==> src/rtl/uart_receiver.sv <==
// UART receive path: 2-flop synchronised rx, oversampled mid-bit sampling,
// MSB-first data shift register, stop-bit framing check and a one-clock
// rx_done strobe that publishes rx_dout/frame_err to the host logic.
module uart_receiver #(
    parameter int NBITS         = 8,
    parameter int STPBITS       = 2,
    parameter int OVERSAMPLE    = 16,
    parameter int CLKS_PER_TICK = 10
) (
    input  logic             clk,
    input  logic             reset,
    input  logic             rx,
    output logic [NBITS-1:0] rx_dout,
    output logic             rx_done,
    output logic             frame_err,
    output logic             busy
);

    localparam int DIVW  = $clog2(CLKS_PER_TICK);
    localparam int TICKW = $clog2(OVERSAMPLE);
    localparam int BITW  = $clog2(((NBITS > STPBITS) ? NBITS : STPBITS) + 1);

    localparam logic [DIVW-1:0]  DIV_LAST      = DIVW'(CLKS_PER_TICK - 1);
    localparam logic [TICKW-1:0] TICK_MID_LAST = TICKW'(OVERSAMPLE / 2 - 1);
    localparam logic [TICKW-1:0] TICK_LAST     = TICKW'(OVERSAMPLE - 1);
    localparam logic [BITW-1:0]  DATA_LAST     = BITW'(NBITS - 1);
    localparam logic [BITW-1:0]  STOP_LAST     = BITW'(STPBITS - 1);

    typedef enum logic [1:0] {
        IDLE,
        START,
        DATA,
        STOP
    } state_t;

    state_t             state_q;
    logic               rxMeta_q;
    logic               rxSync_q;
    logic [DIVW-1:0]    divCnt_q;
    logic [DIVW-1:0]    divCnt_d;
    logic [TICKW-1:0]   tickCnt_q;
    logic [BITW-1:0]    bitCnt_q;
    logic [NBITS-1:0]   shReg_q;
    logic               errAcc_q;
    logic [NBITS-1:0]   rxDout_q;
    logic               rxDone_q;
    logic               frameErr_q;
    logic               tick;
    logic               startEdge;

    // Two-flop synchroniser; idles high so reset never looks like a start bit.
    always_ff @(posedge clk or negedge reset) begin
        if (!reset) begin
            rxMeta_q <= 1'b1;
            rxSync_q <= 1'b1;
        end else begin
            rxMeta_q <= rx;
            rxSync_q <= rxMeta_q;
        end
    end

    assign startEdge = (state_q == IDLE) && !rxSync_q;
    assign tick      = (divCnt_q == DIV_LAST);

    // Tick divider next state; a start edge realigns the sample phase.
    always_comb begin
        divCnt_d = divCnt_q + DIVW'(1);
        if (startEdge || tick) begin
            divCnt_d = '0;
        end
    end

    // Tick divider register.
    always_ff @(posedge clk or negedge reset) begin
        if (!reset) begin
            divCnt_q <= '0;
        end else begin
            divCnt_q <= divCnt_d;
        end
    end

    // Receive FSM with registered outputs; the last stop sample publishes the word.
    always_ff @(posedge clk or negedge reset) begin
        if (!reset) begin
            state_q    <= IDLE;
            tickCnt_q  <= '0;
            bitCnt_q   <= '0;
            shReg_q    <= '0;
            errAcc_q   <= 1'b0;
            rxDout_q   <= '0;
            rxDone_q   <= 1'b0;
            frameErr_q <= 1'b0;
        end else begin
            rxDone_q <= 1'b0;
            case (state_q)
                IDLE: begin
                    if (!rxSync_q) begin
                        state_q   <= START;
                        tickCnt_q <= '0;
                        bitCnt_q  <= '0;
                        errAcc_q  <= 1'b0;
                    end
                end
                START: begin
                    if (tick) begin
                        if (tickCnt_q == TICK_MID_LAST) begin
                            tickCnt_q <= '0;
                            bitCnt_q  <= '0;
                            state_q   <= rxSync_q ? IDLE : DATA;
                        end else begin
                            tickCnt_q <= tickCnt_q + TICKW'(1);
                        end
                    end
                end
                DATA: begin
                    if (tick) begin
                        if (tickCnt_q == TICK_LAST) begin
                            tickCnt_q <= '0;
                            shReg_q   <= (shReg_q << 1) | NBITS'(rxSync_q);
                            if (bitCnt_q == DATA_LAST) begin
                                bitCnt_q <= '0;
                                errAcc_q <= 1'b0;
                                state_q  <= STOP;
                            end else begin
                                bitCnt_q <= bitCnt_q + BITW'(1);
                            end
                        end else begin
                            tickCnt_q <= tickCnt_q + TICKW'(1);
                        end
                    end
                end
                STOP: begin
                    if (tick) begin
                        if (tickCnt_q == TICK_LAST) begin
                            tickCnt_q <= '0;
                            if (bitCnt_q == STOP_LAST) begin
                                bitCnt_q   <= '0;
                                rxDout_q   <= shReg_q;
                                frameErr_q <= errAcc_q | !rxSync_q;
                                rxDone_q   <= 1'b1;
                                state_q    <= IDLE;
                            end else begin
                                bitCnt_q <= bitCnt_q + BITW'(1);
                                errAcc_q <= errAcc_q | !rxSync_q;
                            end
                        end else begin
                            tickCnt_q <= tickCnt_q + TICKW'(1);
                        end
                    end
                end
                default: begin
                    state_q <= IDLE;
                end
            endcase
        end
    end

    assign rx_dout   = rxDout_q;
    assign rx_done   = rxDone_q;
    assign frame_err = frameErr_q;
    assign busy      = (state_q != IDLE);

endmodule

==> config.mk <==
export PLATFORM = ihp-sg13g2
export DESIGN_NAME = uart_receiver
export DESIGN_NICKNAME = d
export VERILOG_FILES = /design/src/rtl/uart_receiver.sv
export SDC_FILE = /design/constraint.sdc
export NUM_CORES = 1
export LEC_CHECK = 0
export ABC_AREA = 1
export BUFFER_PORTS_ARGS = -buffer_cell sg13g2_buf_2
export CAP_MARGIN = 20
export CORE_ASPECT_RATIO = 1.5
export CORE_MARGIN = 22
export CORE_UTILIZATION = 30
export CTS_BUF_LIST = sg13g2_buf_2
export DETAILED_ROUTE_END_ITERATION = 8
export SYNTH_ARGS = -nofsm -noshare
export SYNTH_HDL_FRONTEND = slang
export SYNTH_SLANG_ARGS = --single-unit
export TNS_END_PERCENT = 20
==> constraint.sdc <==
create_clock -name clk -period 1.7 [get_ports clk]
set_input_delay 0.17 -clock clk [delete_from_list [all_inputs] [get_ports clk]]
set_output_delay 0.17 -clock clk [all_outputs]
set_load 0.01 [all_outputs]
==> ihp-sg13g2_excerpts/config.mk <==
# From ihp-sg13g2/config.mk (excerpt)
# A value set with ?= is a default, which the design's own settings replace.
export DONT_USE_CELLS += \
sg13g2_lgcp_1 \
sg13g2_sighold \
sg13g2_slgcp_1 \
sg13g2_dfrbp_2
export CORE_MARGIN ?= 17.5
export PLACE_DENSITY ?= 0.65
export MIN_ROUTING_LAYER    ?= Metal2
export MAX_ROUTING_LAYER    ?= Metal5
==> ihp-sg13g2_excerpts/tech.lef <==
# From ihp-sg13g2/lef/sg13g2_tech.lef (excerpt)
LAYER Metal1
  TYPE ROUTING ;
  DIRECTION HORIZONTAL ;
  PITCH 0.42 ;
  WIDTH 0.16 ;
END Metal1
LAYER Metal2
  TYPE ROUTING ;
  DIRECTION VERTICAL ;
  PITCH 0.48 ;
  WIDTH 0.20 ;
END Metal2
LAYER Metal3
  TYPE ROUTING ;
  DIRECTION HORIZONTAL ;
  PITCH 0.42 ;
  WIDTH 0.20 ;
END Metal3
LAYER Metal4
  TYPE ROUTING ;
  DIRECTION VERTICAL ;
  PITCH 0.48 ;
  WIDTH 0.20 ;
END Metal4
LAYER Metal5
  TYPE ROUTING ;
  DIRECTION HORIZONTAL ;
  PITCH 0.42 ;
  WIDTH 0.20 ;
END Metal5
# From ihp-sg13g2/lef/sg13g2_stdcell.lef (excerpt)
SITE CoreSite
  CLASS CORE ;
  SIZE 0.48 BY 3.78 ;
END CoreSite
==> ihp-sg13g2_excerpts/setRC.tcl <==
# From ihp-sg13g2/setRC.tcl (excerpt)
# kohm/um and pF/um, for estimates until the routed wires are extracted.
set_layer_rc -layer Metal2 -resistance 2.53519E-03 -capacitance 1.69121E-04
set_layer_rc -layer Metal3 -resistance 1.54329E-03 -capacitance 1.82832E-04
set_layer_rc -layer Metal4 -resistance 6.31424E-04 -capacitance 1.66454E-04
set_layer_rc -layer Metal5 -resistance 6.84051E-04 -capacitance 8.57431E-05
set_wire_rc -signal -resistance 2.07259E-03 -capacitance 1.73072E-04
set_wire_rc -clock -resistance 2.48603E-03 -capacitance 1.44812E-04
==> ihp-sg13g2_excerpts/cells.lib <==
/* Excerpt of the cell library that the flow read, with its values unchanged. Cells: for some kinds
   of gate, the type with the most total area after synthesis of run 1. It also covers part of the
   worst setup path after synthesis of run 1. Delay tables are given for some arcs of that path, cut
   to the rows and columns near its slews and loads. Everything else is left out. */
/* ihp-sg13g2/lib/sg13g2_stdcell_typ_1p20V_25C.lib */
library (sg13g2_stdcell_typ_1p20V_25C) {
  delay_model : table_lookup;
  capacitive_load_unit (1,pf);
  leakage_power_unit : "1pW";
  time_unit : "1ns";
  voltage_unit : "1V";
  input_threshold_pct_fall : 50;
  input_threshold_pct_rise : 50;
  nom_temperature : 25;
  nom_voltage : 1.2;
  output_threshold_pct_fall : 50;
  output_threshold_pct_rise : 50;
  slew_lower_threshold_pct_fall : 20;
  slew_lower_threshold_pct_rise : 20;
  slew_upper_threshold_pct_fall : 80;
  slew_upper_threshold_pct_rise : 80;
  operating_conditions (sg13g2_stdcell_typ_1p20V_25C) {
    process : 1;
    temperature : 25;
    voltage : 1.2;
  }
  lu_table_template (TIMING_DELAY_7x7ds1) {
    variable_1 : input_net_transition;
    variable_2 : total_output_net_capacitance;
  }
  cell (sg13g2_and2_1) {
    area : 9.072;
    pin (X) {
      direction : "output";
      function : "(A*B)";
      max_capacitance : 0.3;
      timing () {
        related_pin : "A";
        timing_sense : positive_unate;
        timing_type : combinational;
        cell_rise (TIMING_DELAY_7x7ds1) {
          index_1 ("0.0186, 0.0966, 0.174");
          index_2 ("0.001, 0.0234");
          values ( \
            "0.0662975, 0.135082", \
            "0.0984872, 0.168245", \
            "0.119611, 0.190195" \
          );
        }
      }
    }
    pin (A) {
      direction : "input";
      capacitance : 0.00254256;
    }
    pin (B) {
      direction : "input";
      capacitance : 0.00253612;
    }
  }
  cell (sg13g2_buf_8) {
    area : 23.5872;
    pin (X) {
      direction : "output";
      function : "A";
      max_capacitance : 2.4;
      timing () {
        related_pin : "A";
        timing_sense : positive_unate;
        timing_type : combinational;
        cell_fall (TIMING_DELAY_7x7ds1) {
          index_1 ("0.0966, 0.174");
          index_2 ("0.001, 0.1872");
          values ( \
            "0.100198, 0.166951", \
            "0.124937, 0.193854" \
          );
        }
      }
    }
    pin (A) {
      direction : "input";
      capacitance : 0.00856578;
    }
  }
  cell (sg13g2_dfrbpq_1) {
    area : 48.9888;
    cell_leakage_power : 510.516;
    pin (Q) {
      direction : "output";
      function : "IQ";
      max_capacitance : 0.3;
      timing () {
        related_pin : "CLK";
        timing_sense : non_unate;
        timing_type : rising_edge;
        cell_rise (TIMING_DELAY_7x7ds1) {
          index_1 ("0.0186, 0.0966, 0.174");
          index_2 ("0.001, 0.0234");
          values ( \
            "0.156312, 0.221556", \
            "0.193883, 0.259702", \
            "0.219552, 0.28525" \
          );
        }
      }
    }
    pin (CLK) {
      direction : "input";
      capacitance : 0.00276968;
    }
    pin (D) {
      direction : "input";
      capacitance : 0.00141962;
    }
    pin (RESET_B) {
      direction : "input";
      capacitance : 0.00508666;
    }
    ff (IQ,IQN) {
      clear : "RESET_B'";
      clocked_on : "CLK";
      next_state : "D";
    }
  }
  cell (sg13g2_inv_1) {
    area : 5.4432;
    cell_leakage_power : 63.0032;
    pin (Y) {
      direction : "output";
      function : "!(A)";
      max_capacitance : 0.3;
    }
    pin (A) {
      direction : "input";
      capacitance : 0.00286745;
    }
  }
  cell (sg13g2_inv_4) {
    area : 10.8864;
    pin (Y) {
      direction : "output";
      function : "!(A)";
      max_capacitance : 1.2;
      timing () {
        related_pin : "A";
        timing_sense : negative_unate;
        timing_type : combinational;
        cell_fall (TIMING_DELAY_7x7ds1) {
          index_1 ("0.0186, 0.0966");
          index_2 ("0.001, 0.0936");
          values ( \
            "0.0162646, 0.0721143", \
            "0.0319803, 0.117677" \
          );
        }
      }
    }
    pin (A) {
      direction : "input";
      capacitance : 0.0112211;
    }
  }
  cell (sg13g2_nand2_1) {
    area : 7.2576;
    cell_leakage_power : 81.2456;
    pin (Y) {
      direction : "output";
      function : "!(A*B)";
      max_capacitance : 0.3;
      timing () {
        related_pin : "A";
        timing_sense : negative_unate;
        timing_type : combinational;
        cell_fall (TIMING_DELAY_7x7ds1) {
          index_1 ("0.0186, 0.0966");
          index_2 ("0.001, 0.0234, 0.039");
          values ( \
            "0.0301493, 0.124142, 0.187883", \
            "0.0529312, 0.165599, 0.230177" \
          );
        }
      }
    }
    pin (A) {
      direction : "input";
      capacitance : 0.00288593;
    }
    pin (B) {
      direction : "input";
      capacitance : 0.00297812;
    }
  }
  cell (sg13g2_o21ai_1) {
    area : 9.072;
    cell_leakage_power : 126.64;
    pin (Y) {
      direction : "output";
      function : "!((A1+A2)*B1)";
      max_capacitance : 0.3;
    }
    pin (A1) {
      direction : "input";
      capacitance : 0.00337155;
    }
    pin (A2) {
      direction : "input";
      capacitance : 0.0033406;
    }
    pin (B1) {
      direction : "input";
      capacitance : 0.00320963;
    }
  }
}
Word level (Yosys, flattened, before mapping) --
Cells that the tools add are included.
Storage, ports and cells: bits in registers 35, logic and storage cells 87
Cells by class: add/subtract/negate cells 3, equal/unequal tests 19, multiplexer cells 39, bitwise operators 2, reductions and logical operators 13
Operators by type and width (number):
- $mux 4 | 14
- $mux 2 | 10
- $ne 2x2->1 const B | 10
- $pmux 4 s4 | 1
- $add 4x1->4 const B | 3
- $pmux 4 s3 | 1
- $mux 1 | 11
- $reduce_and 9->1 | 1
- $eq 4x3->1 const B | 2
- $eq 4x4->1 const B | 2
- $or 8x1->8 | 1
- $pmux 2 s4 | 1
- $reduce_and 8->1 | 1
- $reduce_and 7->1 | 1
- $reduce_and 3->1 | 2
- $eq 2x2->1 const B | 2
- $eq 4x1->1 const B | 1
- $reduce_and 4->1 | 1
- $pmux 1 s3 | 1
- $reduce_bool 3->1 | 1
- $eq 2x1->1 const B | 1
- $logic_not 2->1 | 1
- $ne 2x1->1 const B | 1
- $reduce_bool 2->1 | 1
- other kinds (5) | 5

Depth between registers and ports, before layout --
Gate-level depths: netlist of run 1.
depth after elaboration 6, mapped depth 9

Worst setup path after synthesis of run 1 --
No wires, ideal clock.
path kind register -> register, from register bitCnt_q[0], to register frameErr_q (netlist: frame_err), arrival 0.796 ns, data required time 1.573 ns, path slack 0.778 ns, cell stages (with the launch flop) 9, path through dfrbpq_1 inv_4 nor2_2 and2_1 nand2_1 inv_1 nand2_2 buf_8 o21ai_1
On the way: cells in the longest elaborated chain, start to end 2
Ends and longest elaborated chain:
- from (decl) | RTL line 42 | logic [BITW-1:0] bitCnt_q;
- from (signal assigned) | RTL line 125 | bitCnt_q <= bitCnt_q + BITW'(1);
- from (signal assigned) | RTL line 143 | bitCnt_q <= bitCnt_q + BITW'(1);
- $eq 4x1->1 | RTL line 136 | if (bitCnt_q == STOP_LAST) begin
- $reduce_and 4->1 (no line)
- to (signal assigned) | RTL line 139 | frameErr_q <= errAcc_q | !rxSync_q;
- to (decl) | RTL line 47 | logic frameErr_q;
No other way between the ends. A chain may end at the register's enable or synchronous reset.

Worst setup path in the final report of run 1 --
from register state_q[1], to register rxDout_q[1] (netlist: rx_dout[1])
On the way: cells in the longest elaborated chain, start to end 2
Ends and longest elaborated chain:
- from (decl) | RTL line 36 | state_t state_q;
- from (signal assigned) | RTL line 109 | state_q <= rxSync_q ? IDLE : DATA;
- $eq 2x2->1 | RTL line 95 | case (state_q)
- $reduce_and 4->1 (no line)
- to (signal assigned) | RTL line 138 | rxDout_q <= shReg_q;
- to (decl) | RTL line 45 | logic [NBITS-1:0] rxDout_q;
No other way between the ends.

Cells and area after synthesis of run 1, for the excerpt's cell types --
Cells by type:
- dfrbpq_1 | number 35, area 1714.6 sq um
- nand2_1 | number 39, area 283.0 sq um
- o21ai_1 | number 27, area 244.9 sq um
- inv_1 | number 26, area 141.5 sq um
- buf_8 | number 1, area 23.6 sq um
- inv_4 | number 1, area 10.9 sq um
- and2_1 | number 1, area 9.1 sq um
- other types (13) | number 54, area 500.7 sq um
- all cells | number 184, area 2928.4 sq um

Worst setup path after synthesis of run 1, arc by arc --
No wires, ideal clock.
Launch: path kind register -> register, launch clock arrival 0.0000 ns
Arc by arc:
- dfrbpq_1 | pins CLK -> Q, edges rise -> rise, input transition 0.0000 ns, output load 0.0175 pF, arc delay 0.1954 ns, output arrival 0.1954 ns
- inv_4 | pins A -> Y, edges rise -> fall, input transition 0.0806 ns, output load 0.0116 pF, arc delay 0.0379 ns, output arrival 0.2332 ns
- nor2_2 | pins B -> Y, edges fall -> rise, input transition 0.0255 ns, output load 0.0090 pF, arc delay 0.0577 ns, output arrival 0.2909 ns
- and2_1 | pins A -> X, edges rise -> rise, input transition 0.0574 ns, output load 0.0059 pF, arc delay 0.0975 ns, output arrival 0.3884 ns
- nand2_1 | pins A -> Y, edges rise -> fall, input transition 0.0388 ns, output load 0.0057 pF, arc delay 0.0566 ns, output arrival 0.4450 ns
- inv_1 | pins A -> Y, edges fall -> rise, input transition 0.0476 ns, output load 0.0060 pF, arc delay 0.0439 ns, output arrival 0.4889 ns
- nand2_2 | pins B -> Y, edges rise -> fall, input transition 0.0378 ns, output load 0.0340 pF, arc delay 0.1136 ns, output arrival 0.6025 ns
- buf_8 | pins A -> X, edges fall -> fall, input transition 0.1208 ns, output load 0.0313 pF, arc delay 0.1189 ns, output arrival 0.7214 ns
- o21ai_1 | pins A1 -> Y, edges fall -> rise, input transition 0.0308 ns, output load 0.0014 pF, arc delay 0.0742 ns, output arrival 0.7956 ns
End of the path: arrival 0.7956 ns, data required time 1.5734 ns, path slack 0.7778 ns

==> impl_metrics.tcl, run 1 <==
set metrics [dict create \
    cts_tree "built" \
    wl_metal4_um 145 \
    hold_path_class "in -> async" \
    synth-simple-area-share 0.240 \
    n_antenna_cell 0 \
    worstSetupPathType "reg -> reg" \
    end_kind "flop" \
    grtUsagemetal2 0.0893 \
    grtUsageTotal 0.0327 \
    avgSynthCellArea_um2 15.9 \
    critPathArrivalTime_ps 1200 \
    wirelength_mm 4.35 \
    fin_ws_ps 621 \
    cts.root.buffer_cell "buf_2" \
    p_per_area_nw_per_um2 631 \
    setup_viol 0 \
    antenna_found_initial 0 \
    area_delta_synth_final_pct 9.23 \
    grt.overflow.total 0 \
    synth_mux_area_frac 0 \
    drv_cap 0 \
    vias_per_cell 5.58 \
    status "finished, final reports clean" \
    use_metal4 0 \
    wl_metal3_mm 1.89 \
    cts_buffers 9 \
    grt_start_max_net_pins 9 \
    final_core_utilization 0.341 \
    synth_compound_area_frac 0.104 \
    tapCellCount 0 \
    ys_seq_elements 35 \
    first_pass_iters 4 \
    rsz0062_at_grt "no" \
    worstMarginPinSlew_ps 216 \
    synth_warnings 1 \
    path_clk_slew_ps 70 \
    worstRegToRegCells 7 \
    syn_nets 187 \
    drt_iter0_drc 78 \
    remaining_drc_errors 0 \
    synth_xor_area_frac 0 \
    synth_seq_area_share 0.586 \
    relSlewSlack 0.914 \
    clk_latency_ps 250 \
    grt_pass1_vias 1282 \
    fmax_mhz 927 \
    clockBufferDepth 2 \
    place_congestion 0.481 \
    worstPathRequired_ps 1820 \
    rows 31 \
    ant_nets 0 \
    wl_metal2_mm 2.31 \
    leakagePower_nw 394 \
    start_kind "flop" \
    num_vias 1221 \
    nNetsFinal 219 \
    ir_drop_v 0.0138 \
    wire_per_inst_um 19.8 \
    die_height_um 165 \
    netlist_area_um2 2930 \
    hold_viol 0 \
    core-area_um2 9390 \
    postCtsSetupBuffers 0 \
    drive_gt1_frac 0.174 \
    die_area_um2 20600 \
    cts-htree-levels 3 \
    place_ws_ps 652 \
    grt.busiest_layer "Metal2" \
    dp_hpwl_mm 3.26 \
    synthCells 184 \
    ys_types 20 \
    start_util 0.312 \
    worstPathMaxFanout 8 \
    tns_ps 0 \
    fin_crit_sh 0.635 \
    ioPinCount 14 \
    io_buffers 13 \
    drv_fanout 0 \
    cts.sinks 35 \
    fin_crit_ps 1080 \
    die_w_um 125 \
    finClkSkew_ps 15.2 \
    synth_comb_area_leader "simple AND/OR/NAND/NOR gates" \
    grt_pass1_wl_mm 7.19 \
    maxSlewViolCount 0 \
    metal3_usage 0.0473 \
]
[registers in the layout (all words and copies together) (netlist names)]
name and count:
bitCnt_q 4, divCnt_q 4, errAcc_q 1, frame_err 1, rxMeta_q 1, rxSync_q 1
rx_done 1, rx_dout 8, shReg_q 8, state_q 2, tickCnt_q 4
[area by class of cell]
cell class / count / area (um^2)
Fill cell: 630 / 6190
Sequential cell: 35 / 1710
Multi-Input combinational cell: 118 / 1010
Timing Repair Buffer: 23 / 200
Inverter: 29 / 167
Clock buffer: 9 / 81.6
Clock inverter: 5 / 27.2
[repair_timing]
| item | in CTS | in global routing |
|---|---|---|
| hold buffers | 0 | 1 |
| setup endpoints to repair | 0 | 0 |
| endpoints found under the hold margin | 0 | 1 |
| gates resized for setup | 0 | 0 |
[cells in the final DEF, fill, tap and decap left out, drive strengths merged]
cell / count
nor2: 21
dlygate4sd3: 1
and2: 1
nor3: 9
nand2: 45
dfrbpq: 35
nand3: 7
buf: 31
inv: 34
a21o: 1
nand2b: 1
a21oi: 4
nor2b: 1
o21ai: 27
a22oi: 1
[synthesized netlist by cell type, drive strengths merged]
master | instances | share of area
inv | 29 | 0.057
a22oi | 1 | 0.0037
dfrbpq | 35 | 0.59
o21ai | 27 | 0.084
a21oi | 4 | 0.012
nor3 | 9 | 0.030
and2 | 1 | 0.0031
buf | 2 | 0.013
nand2b | 1 | 0.0050
nor2 | 21 | 0.058
nand2 | 45 | 0.12
a21o | 1 | 0.0043
nor2b | 1 | 0.0031
nand3 | 7 | 0.022
[worst max-delay path: stages, from the launching register on]
cell and delay (ps):
dfrbpq_1 280, nand2_1 120, inv_1 80, nand2_1 70
inv_1 50, nand2_2 80, buf_1 160, o21ai_1 110
[where the power goes]
group	internal (mW)	switching, mW
registers	1.27	0.0672
clock network	0.113	0.197
logic	0.128	0.243
total	1.51	0.507
[routing by layer]
metal | up-vias | share of wire
Metal1 | 673 | -
Metal2 | 525 | 0.53
Metal3 | 23 | 0.44
Metal4 | 0 | 0.033
Metal5 | - | 0
[stage by stage]
stage          cells  hold slack [ps]  instance area (um^2)  total power [mW]
2_1_floorplan    184              184                  2930              1.63
3_3_place_gp     204              185                  3070              1.73
3_5_place_dp     204              184                  3070              1.73
4_1_cts          218             12.7                  3180              2.03
5_1_grt          219              133                  3200              2.12
6_report         219              150                  3200              2.02
[worst paths after layout]
check / startpoint / to / slack [ps]
max: state_q[1] / rx_dout[1] / 620
min: reset / tickCnt_q[1] / 150
max reg2reg: state_q[1] / rx_dout[1] / 620
min reg2reg: rxMeta_q / rxSync_q / 200
max in group asynchronous: reset / shReg_q[1] / 1080
min in group clk: rxMeta_q / rxSync_q / 200
[logic make-up after synthesis]
kind of cell           count (synthesis)
buffers and inverters                 31
flip-flops                            35
AO/OA/AOI/OAI                         33
AND/OR/NAND/NOR                       85
(Power assumes the default switching activity.)
==> run 2, diff against run 1 <==
==> constraint.sdc (replaced) <==
create_clock -name clk -period 1.1 [get_ports clk]
set_input_delay 0.11 -clock clk [delete_from_list [all_inputs] [get_ports clk]]
set_output_delay 0.11 -clock clk [all_outputs]
set_load 0.01 [all_outputs]
==> impl_metrics.tcl, run 2 (synthesis gave the netlist of run 1 again) <==
set metrics [dict create \
    grtUsageTotal 0.0336 \
    core-area_um2 9390 \
    grt_pass1_vias 1221 \
    wirelength_mm 4.44 \
    cts.root.buffer_cell "buf_2" \
    clockBufferDepth 2 \
    p_per_area_nw_per_um2 966 \
    end_kind "flop" \
    cts-htree-levels 3 \
    cp_num_buf_inv 3 \
    final_area_um2 3260 \
    antenna_found_initial 0 \
    cts.sinks 35 \
    critPathArrivalTime_ps 1140 \
    worstPathRequired_ps 1220 \
    worstSetupPathType "reg -> reg" \
    fmax_mhz 981 \
    worstPathMaxFanout 8 \
    drive_gt1_frac 0.212 \
    fin_crit_ps 1020 \
    die_height_um 165 \
    rows 31 \
    rrSetupSlack_ps 80 \
    drv_cap 0 \
    worstMarginPinSlew_ps 219 \
    die_w_um 125 \
    relSlewSlack 0.913 \
    remaining_drc_errors 0 \
    path_cells "inv_4 -> nor2_2 -> and2_1 -> nand2_1 -> inv_1 -> nand2_2 -> buf_2 -> o21ai_1" \
    wire_per_inst_um 20.0 \
    ioPinCount 14 \
    place_area_um2 3100 \
    cts_buffers 9 \
    rsz0062_at_grt "no" \
    first_pass_iters 4 \
    cts_tree "built" \
    grt.overflow.total 0 \
    design_power_total_mw 3.15 \
    grt_pass1_wl_mm 7.24 \
    leakagePower_nw 391 \
    n_antenna_cell 0 \
    path_delay_family "simple AND/OR/NAND/NOR gates" \
    drv_fanout 0 \
    ir_drop_v 0.00624 \
    num_vias 1245 \
    tapCellCount 0 \
    grt_start_max_net_pins 9 \
    io_buffers 13 \
    r2r_start "bitCnt_q[0]" \
    r2r-end "rx_dout[7]" \
    setup_viol 0 \
    hold_viol 0 \
    vias_per_cell 5.61 \
    worstRegToRegCells 8 \
    finClkSkew_ps 6.51 \
    place_congestion 0.484 \
    ant_nets 0 \
    clk_latency_ps 250 \
    layout_common_cells "nand2_1, dfrbpq_1, inv_1" \
    area_delta_synth_final_pct 11.3 \
    hold_path_class "in -> async" \
    nNetsFinal 222 \
    status "finished, final reports clean" \
    drt_iter0_drc 66 \
    layout_commonest_cell "nand2_1" \
    path_clk_slew_ps 60 \
    tns_ps 0 \
    dp_hpwl_mm 3.34 \
    cpPeakStageDelay_ps 230 \
    start_util 0.312 \
    fin_crit_sh 0.927 \
    cp_slowest_cell "dfrbpq_1" \
    maxSlewViolCount 0 \
    start_kind "flop" \
    die_area_um2 20600 \
]
-- run 2: cell types whose count changed in the layout (fill, tap and decap cells not counted) --
cell / before / now
dfrbpq_2: 0 / 2
dfrbpq_1: 35 / 33
buf_1: 9 / 7
nor3_2: 1 / 2
buf_8: 0 / 1
nor2_2: 5 / 6
nor3_1: 8 / 7
buf_2: 22 / 26
nor2_1: 16 / 15
-- run 2: repair_timing --
| item | 4_1_cts | 5_1_grt |
|---|---|---|
| endpoints found under the hold margin | 1 | 0 |
| hold buffers | 1 | 0 |
| gates resized for setup | 0 | 4 |
| endpoints found under the setup margin | 0 | 3 |
| setup buffers | 0 | 2 |
-- run 2: worst max path at each step --
stage	from	end	slack, ps	cells after the start
6_report	bitCnt_q[0]	rx_dout[7]	80	8
5_1_grt	state_q[1]	state_q[0]	3	8
4_1_cts	bitCnt_q[0]	rx_dout[7]	80	8
3_5_place_dp	bitCnt_q[0]	rx_dout[7]	100	8
3_3_place_gp	bitCnt_q[0]	state_q[0]	100	7
2_1_floorplan	bitCnt_q[0]	frame_err	180	8
-- run 2: per-stage QoR --
stage          worst slack [ps]  hold slack (ps)  utilization  cells
2_1_floorplan               178              161            -    184
3_3_place_gp               95.2              186        0.331    205
3_5_place_dp               98.5              189        0.331    205
4_1_cts                    75.0             98.3        0.344    220
5_1_grt                    2.94             94.4        0.347    222
6_report                   80.1              116        0.347    222
-- run 2: layer usage --
metal / global-route usage / wire length [um] / vias up
Metal5: 0 / 0 / -
Metal3: 0.0511 / 1870 / 21
Metal2: 0.0883 / 2480 / 542
Metal1: - / - / 682
Metal4: 0 / 90 / 0
-- run 2: where the power goes --
group / switching, mW / total [mW] / internal, mW
logic: 0.396 / 0.617 / 0.221
registers: 0.0995 / 2.07 / 1.97
clock network: 0.284 / 0.458 / 0.174
total: 0.779 / 3.15 / 2.37
-- run 2: worst register-to-register path, stage delays in order, from the launching register on --
cell      delay (ps)
dfrbpq_1         230
inv_4             40
nor2_2            80
and2_1           110
nand2_1           60
inv_1             50
nand2_2           80
buf_2            140
o21ai_1          100
-- run 2: area by class of cell --
cell class,count,area (um^2)
Clock buffer,9,81.6
Timing Repair Buffer,26,245
Clock inverter,5,27.2
Inverter,29,167
Multi-Input combinational cell,118,1020
Fill cell,632,6130
Sequential cell,35,1720
==> run 3, diff against run 2 <==
--- a/config.mk
+++ b/config.mk
@@ -7,12 +7,14 @@
 export LEC_CHECK = 0
 export ABC_AREA = 1
 export BUFFER_PORTS_ARGS = -buffer_cell sg13g2_buf_2
-export CAP_MARGIN = 20
+export CAP_MARGIN = 40
 export CORE_ASPECT_RATIO = 1.5
 export CORE_MARGIN = 22
 export CORE_UTILIZATION = 30
 export CTS_BUF_LIST = sg13g2_buf_2
 export DETAILED_ROUTE_END_ITERATION = 8
+export PLACE_DENSITY = 0.51
+export SKIP_CTS_REPAIR_TIMING = 1
 export SYNTH_ARGS = -nofsm -noshare
 export SYNTH_HDL_FRONTEND = slang
 export SYNTH_SLANG_ARGS = --single-unit
==> impl_metrics.tcl, run 3 (synthesis gave the netlist of run 1 again) <==
set metrics [dict create \
    hold_viol 0 \
    worstMarginPinSlew_ps 226 \
    die_area_um2 20600 \
    grt.overflow.total 0 \
    relSlewSlack 0.910 \
    dp_hpwl_mm 3.43 \
    clockBufferDepth 2 \
    status "finished, final reports clean" \
    die_height_um 165 \
    ff_latch_area_um2 1720 \
    clk_latency_ps 250 \
    first_pass_iters 4 \
    rsz0062_at_grt "yes" \
    fin_crit_ps 1010 \
    dpl.cell_count 210 \
    remaining_drc_errors 0 \
    path_clk_slew_ps 60 \
    place_congestion 0.478 \
    wire_per_inst_um 19.8 \
    start_kind "flop" \
    hold_path_class "in -> async" \
    maxSlewViolCount 0 \
    cts_tree "built" \
    cts.sinks 35 \
    end_kind "flop" \
    start_util 0.312 \
    crit_start "divCnt_q[0]" \
    worstPathRequired_ps 1220 \
    ant_nets 0 \
    p_per_area_nw_per_um2 964 \
    rrSetupSlack_ps 90 \
    wirelength_mm 4.49 \
    cp-endpoint "bitCnt_q[1]" \
    grt_pass1_wl_mm 7.20 \
    cts-htree-levels 3 \
    drv_fanout 0 \
    nFillCells 626 \
    worstRegToRegCells 8 \
    grt_pass1_vias 1221 \
    critPathArrivalTime_ps 1130 \
    nNetsFinal 227 \
    n_antenna_cell 0 \
    worstPathMaxFanout 6 \
    rows 31 \
    die_w_um 125 \
    hold_slack_ps 95.6 \
    grt_start_max_net_pins 9 \
    core-area_um2 9390 \
    r2r-end "bitCnt_q[1]" \
    cts.root.buffer_cell "buf_2" \
    drive_gt1_frac 0.211 \
    instances_no_fill 227 \
    multi_input_area_um2 1030 \
    finClkSkew_ps 8.45 \
    setup_viol 0 \
    ioPinCount 14 \
    ir_drop_v 0.00781 \
    vias_per_cell 5.54 \
    drt_iter0_drc 73 \
    area_delta_synth_final_pct 12.3 \
    cts_buffers 9 \
    antenna_found_initial 0 \
    r2r_start "divCnt_q[0]" \
    io_buffers 13 \
    fin_crit_sh 0.915 \
    leakagePower_nw 391 \
    tapCellCount 0 \
    layout_commonest_cell "nand2_1" \
    worstSetupPathType "reg -> reg" \
    drv_cap 0 \
    fmax_mhz 994 \
    layout_common_cells "nand2_1, dfrbpq_1, inv_1" \
    num_vias 1257 \
    grtUsageTotal 0.0328 \
]
[run 3: cell count changes in the layout (fill, tap and decap cells not counted), sizes merged]
cell	previous run	this run
buf	34	39
[run 3: area by class of cell]
cell class	instances	area share
flip-flops and latches	35	0.523
multi-input cells	118	0.312
repair buffers	31	0.0806
inverters	29	0.0508
clock buffers	9	0.0248
clock inverters	5	0.00828
[run 3: per-layer routing]
metal	GRT usage	up-vias	wire length [um]	share of wire
Metal1	-	697	-	-
Metal2	0.0949	538	2740	0.61
Metal3	0.0437	18	1720	0.38
Metal4	0	4	21	0.0047
Metal5	0	-	13	0.0029
[run 3: stage by stage]
step | setup WS, ps | area (um^2) | power, mW | TNS, ps | util
6_report | 93.8 | 3290 | 3.17 | 0 | 0.350
3_3_place_gp | -7.65 | 3120 | 2.70 | -7.65 | 0.332
3_5_place_dp | -9.71 | 3120 | 2.70 | -9.71 | 0.332
4_1_cts | -34.2 | 3230 | 3.16 | -108 | 0.343
2_1_floorplan | 178 | 2930 | 2.51 | 0 | -
5_1_grt | -8.68 | 3290 | 3.33 | -10.0 | 0.350
[run 3: critical path, cell delays in order (launching register included)]
cell and delay, ps:
dfrbpq_1 220, inv_1 50, nor2_2 70, nand2_2 70, nand2_1 50, nand2_2 70, nor2_2 100, nand2_2 120
o21ai_1 120
[run 3: power by group]
part	switching [mW]	internal, mW	total, mW
registers	0.113	1.97	2.08
clock network	0.287	0.174	0.462
logic	0.388	0.234	0.622
[run 3: worst min path at each step]
stage | end | slack (ps) | depth (start not counted)
finish | divCnt_q[2] | 100 | 1
detailed placement | rxSync_q | 190 | 0
global placement | rxSync_q | 190 | 0
CTS | rxMeta_q | -50 | 2
global route | divCnt_q[2] | 90 | 1
floorplan | rxMeta_q | 160 | 1
